===== src/rtl/fp8_pkg.sv =====
// Shared FP8 definitions for the multiply path.
//   FP8 format is 1-4-3 (sign, exponent, mantissa) with exponent bias 7.
//   req_state_t is the state encoding of the multiplier requester FSM.
package fp8_pkg;

  localparam int FP8_W    = 8;
  localparam int EXP_W    = 4;
  localparam int MAN_W    = 3;
  localparam int EXP_BIAS = 7;

  typedef logic [FP8_W-1:0] fp8_t;

  localparam fp8_t FP8_ZERO = 8'h00;

  typedef enum logic [1:0] {
    IDLE  = 2'd0,
    ISSUE = 2'd1,
    WAIT  = 2'd2,
    HOLD  = 2'd3
  } req_state_t;

endpackage


===== src/rtl/fp8_mul_requester.sv =====
// Initiator side of the FP8 multiplier start/done handshake.
//
// Ports:
//   clk, rst                 clock, synchronous active-high reset
//   in_valid/in_ready        operand stream (in_a, in_b)
//   start_mul, mul_a, mul_b  one-cycle request and operands to the multiplier
//   done_mul, product        multiplier completion and result
//   out_valid/out_ready      result stream (out_product, out_timeout)
//   busy                     FSM is not in IDLE
//   op_count                 completed result handshakes (wraps)
//   timeout_count            aborted operations (saturates)
//
// Handshakes: a transfer happens on a rising clk edge where valid and ready
// are both high. in_ready is high only in IDLE. Once out_valid rises, it and
// out_product/out_timeout stay fixed until the edge where out_ready is seen.
//
// Operation flow: IDLE accepts operands, ISSUE pulses start_mul, WAIT runs
// the timer until done_mul or timeout, HOLD presents the result. A done_mul
// outside WAIT is a leftover from a dropped transaction and is ignored.
module fp8_mul_requester
  import fp8_pkg::*;
#(
  parameter int TIMEOUT_CYCLES = 64,
  parameter int CNT_W          = 16
) (
  input  logic             clk,
  input  logic             rst,
  input  logic             in_valid,
  output logic             in_ready,
  input  logic [7:0]       in_a,
  input  logic [7:0]       in_b,
  output logic             start_mul,
  output logic [7:0]       mul_a,
  output logic [7:0]       mul_b,
  input  logic             done_mul,
  input  logic [7:0]       product,
  output logic             out_valid,
  input  logic             out_ready,
  output logic [7:0]       out_product,
  output logic             out_timeout,
  output logic             busy,
  output logic [CNT_W-1:0] op_count,
  output logic [CNT_W-1:0] timeout_count
);

  // Timer only needs to reach TIMEOUT_CYCLES-1; WAIT is left on that cycle.
  localparam int TMR_W = (TIMEOUT_CYCLES > 2) ? $clog2(TIMEOUT_CYCLES) : 1;
  localparam logic [TMR_W-1:0] TMR_LAST = TMR_W'(TIMEOUT_CYCLES - 1);

  req_state_t       state, state_next;
  logic [TMR_W-1:0] timer;

  logic accept;      // operand pair transferred this cycle
  logic take_done;   // multiplier finished while waiting
  logic take_to;     // waited the full budget without done_mul
  logic release_out; // result transferred downstream this cycle

  always_ff @(posedge clk) begin
    if (rst) state <= IDLE;
    else     state <= state_next;
  end

  always_comb begin
    state_next  = state;
    accept      = 1'b0;
    take_done   = 1'b0;
    take_to     = 1'b0;
    release_out = 1'b0;
    case (state)
      IDLE: begin
        if (in_valid) begin
          accept     = 1'b1;
          state_next = ISSUE;
        end
      end
      ISSUE: state_next = WAIT;
      WAIT: begin
        // done_mul takes priority over a coinciding timeout.
        if (done_mul) begin
          take_done  = 1'b1;
          state_next = HOLD;
        end else if (timer == TMR_LAST) begin
          take_to    = 1'b1;
          state_next = HOLD;
        end
      end
      HOLD: begin
        if (out_ready) begin
          release_out = 1'b1;
          state_next  = IDLE;
        end
      end
      default: state_next = IDLE;
    endcase
  end

  assign in_ready  = (state == IDLE);
  assign busy      = (state != IDLE);
  assign start_mul = (state == ISSUE);

  always_ff @(posedge clk) begin
    if (rst) begin
      mul_a         <= FP8_ZERO;
      mul_b         <= FP8_ZERO;
      out_valid     <= 1'b0;
      out_product   <= FP8_ZERO;
      out_timeout   <= 1'b0;
      op_count      <= '0;
      timeout_count <= '0;
      timer         <= '0;
    end else begin
      if (accept) begin
        mul_a <= in_a;
        mul_b <= in_b;
      end

      if (state == ISSUE)     timer <= '0;
      else if (state == WAIT) timer <= timer + 1'b1;

      if (take_done) begin
        out_product <= product;
        out_timeout <= 1'b0;
        out_valid   <= 1'b1;
      end else if (take_to) begin
        out_product <= FP8_ZERO;
        out_timeout <= 1'b1;
        out_valid   <= 1'b1;
        if (timeout_count != {CNT_W{1'b1}})
          timeout_count <= timeout_count + 1'b1;
      end

      if (release_out) begin
        out_valid <= 1'b0;
        op_count  <= op_count + 1'b1;
      end
    end
  end

endmodule


===== config.mk =====
export PLATFORM = ihp-sg13g2
export DESIGN_NAME = fp8_mul_requester
export DESIGN_NICKNAME = d
export VERILOG_FILES = /design/src/rtl/fp8_pkg.sv /design/src/rtl/fp8_mul_requester.sv
export SDC_FILE = /design/constraint.sdc
export NUM_CORES = 1
export LEC_CHECK = 0
export ABC_AREA = 1
export CORE_MARGIN = 20
export CORE_UTILIZATION = 30
export CTS_CLUSTER_DIAMETER = 40
export DETAILED_ROUTE_END_ITERATION = 8
export DONT_BUFFER_PORTS = 1
export GPL_ROUTABILITY_DRIVEN = 0
export HOLD_SLACK_MARGIN = 0.08
export PLACE_DENSITY = 0.52
export SYNTH_ARGS = -nofsm -noshare
export SYNTH_HDL_FRONTEND = slang
export SYNTH_SLANG_ARGS = --single-unit

===== constraint.sdc =====
create_clock -name clk -period 3.3 [get_ports clk]
set_input_delay 0.165 -clock clk [delete_from_list [all_inputs] [get_ports clk]]
set_output_delay 0.165 -clock clk [all_outputs]
set_load 0.01 [all_outputs]

==> flow_summary.yaml <==
status:
  status: "finished, violations left"
  violations: "max-fanout violations"
critical_path:
  worst_setup_path_startpoint: "timeout_count[2]"
  cp_max_fo: 8
  crit_required_ns: 3.50
  cp.arrival_ns: 2.01
  crit_path_end_kind: "flip-flop"
  start_kind: "flip-flop"
  critPathKind: "flip-flop to flip-flop"
  r2r_start: "timeout_count[2]"
finish:
  syn_to_final_growth_pct: 26.69
  antenna_cells: 0
  finalNetCount: 473
  fillers: 1078
  drive_gt1_share_pct: 5.263
clocking:
  htree_num_levels: 4
  cts_buffer_depth: 2
  cts_hold_buf: 28
  numCtsBuffers: 17
  cts.clk_slew.worst_paths_ns: 0.03
  cts_resized: 0
  insertion_delay_ns: 0.33
  clkSinkCount: 66
  cts-root-buf: "buf_4"
  postCtsSetupRepairBufs: 0
  cts_tree: "done"
route:
  viasPerCell: 5.134
  wl_metal3_um: 5291
  drt_iter0_markers: 59
  metal4_length_um: 52
  drtAntennaViolNets: 0
  route.detailed.drc: 0
  routedWlPerCell_um: 23.71
  first_pass_iters: 4
  vias: 2341
  wl_metal2_um: 5469
  routed_wl_um: 10810
sta:
  slew_viol_final: 0
  period_share_pct: 54.79
  max_clock_freq_ghz: 0.5531
  hold_slack_ns: 0.1119
  hold_viol: 0
  tightest_slew_ns: 0.3515
  maxSlewHeadroom_pct: 85.98
  rsz0062_at_grt: "false"
  tns_ns: 0
  finalSetupViolCount: 0
  drv_fanout: 1
  post-route-min-period_ns: 1.808
  clock-skew-final_ns: 0.003778
yosys:
  syn_area_um2: 5371
  yosysUniqueCellTypes: 22
  synth_cells: 326
  synthFlopType: "dfrbpq_1"
  yosysMostFrequentCell: "dfrbpq_1"
  synth_area_leaders: "dfrbpq_1 60%, nor2_1 7.0%, nor3_1 6.3%"
  yosysSeqAreaShare_pct: 60.21
  synth.avg_cell_area_um2: 16.47
  synthTopCellsByCount: "66 x dfrbpq_1, 52 x nor2_1, 46 x inv_1, 37 x nor3_1, 28 x a21oi_1"
  ys_seq_elements: 66
  yosys_warnings: 1
  synth_largest_area_cell: "dfrbpq_1"
  synth_top_area_share_pct: 60.21
pwr:
  swShare_pct: 16.98
  p_per_area_nw_per_um2: 272.1
  p_int_mw: 1.536
  p_switching_mw: 0.3143
  leakagePower_nw: 675.9
  pwr-share-seq_pct: 61.7
  clkPwrFrac_pct: 33.4
  comb_power_share_pct: 4.8
  ir_drop_v: 0.002873
die:
  dieArea_um2: 30210
  die_width_um: 173.8
  num_io_pins: 90
  rows: 34
  die_h_um: 173.8
  num_tap_cells: 0
  start_util_pct: 31.32
  core_um2: 17150
grt:
  gr-usage-all-layers_pct: 5.041
  grt_max_degree: 39
  grt_use_metal2_pct: 11.58
  grt_pass1_wl_um: 16540
  use_metal4_pct: 0
  grt-busiest-layer: "Metal2"
  grt_util_metal3_pct: 8.849
  grt.overflow.total: 0
  grt_pass1_vias: 2367
  antenna_found_initial: 0
job:
  drv_cap: 0
worst_hold_path:
  holdCritPathClass: "input port to flip-flop"
  hold_start: "out_ready"
place:
  hpwl_um: 8003
  numPortBuffers: 0
==> critical path, stage by stage, from the launching register on <==
cell      delay (ns)
dfrbpq_1        0.24
nand3_1         0.10
nor2b_1         0.13
nand3_1         0.17
nor2b_1         0.16
nand3_1         0.18
nor2b_1         0.15
nand3_1         0.11
nand2_2         0.08
buf_1           0.18
nand2_1         0.08
a21oi_1         0.08
==> cells by family (layout without fill, tap and decap cells) <==
kind of cell / count (synthesis) / count (layout) / synth area share [%]
compound gates: 58 / 58 / 10.06
flops: 66 / 66 / 60.21
other cells: 1 / 66 / 0.1351
xor+xnor: 4 / 4 / 1.081
buf+inv: 57 / 122 / 6.284
simple gates: 140 / 140 / 22.23
==> metrics by stage <==
| step | area, um^2 | util (%) | std cells | setup slack, ns | power (mW) |
|---|---|---|---|---|---|
| 2_1_floorplan | 5842 | - | 391 | 1.801 | 1.199 |
| 3_3_place_gp | 5835 | 34.02 | 391 | 1.541 | 1.216 |
| 3_5_place_dp | 5835 | 34.02 | 391 | 1.480 | 1.217 |
| 4_1_cts | 6760 | 39.42 | 450 | 1.366 | 1.874 |
| 5_1_grt | 6804 | 39.67 | 456 | 1.229 | 1.928 |
| 6_report | 6804 | 39.67 | 456 | 1.492 | 1.851 |
==> cell usage in the layout (no fill, tap or decap), drive strengths merged <==
cell	instances
dlygate4sd3	28
tiehi	66
nor3	41
nor2	52
nand4	4
nor2b	11
nand2	17
o21ai	22
a21oi	28
nand3	10
and2	3
nand2b	2
a22oi	8
inv	60
dfrbpq	66
xor2	1
xnor2	3
buf	34
==> worst paths after layout <==
| path | to | slack, ns | depth (start not counted) |
|---|---|---|---|
| worst max-delay path | timeout_count[6] | 1.49 | 11 |
| worst min-delay path | op_count[2] | 0.11 | 4 |
| worst max register to register | timeout_count[6] | 1.49 | 11 |
| worst min register to register | timer[2] | 0.30 | 2 |
==> power by group through the flow <==
stage	Clock (mW)	Combinational [mW]	Sequential, mW
finish	0.619	0.0896	1.14
global route	0.679	0.104	1.15
CTS	0.643	0.0880	1.14
detailed placement	0	0.0622	1.16
global placement	0	0.0613	1.15
floorplan	0	0.0515	1.15
==> layer usage <==
| layer | vias to the layer above | share of wire (%) |
|---|---|---|
| Metal3 | 16 | 49 |
| Metal5 | - | 0 |
| Metal4 | 0 | 0.48 |
| Metal1 | 1314 | - |
| Metal2 | 1011 | 51 |
==> registers in the layout, summed over array words and instances, names as in the netlist <==
register       count
op_count          16
timeout_count     16
state              2
mul_a              8
timer              6
out_product        8
mul_b              8
out_timeout        1
out_valid          1
==> layout make-up <==
type	count	area (um^2)	area share (%)
repair buffers	45	580.6	8.533
clock inverters	14	76.20	1.120
clock buffers	17	391.9	5.760
flip-flops and latches	66	3233	47.52
multi-input cells	202	1793	26.35
tie cells	66	479.0	7.040
inverters	46	250.4	3.680
(Power assumes the default switching activity.)
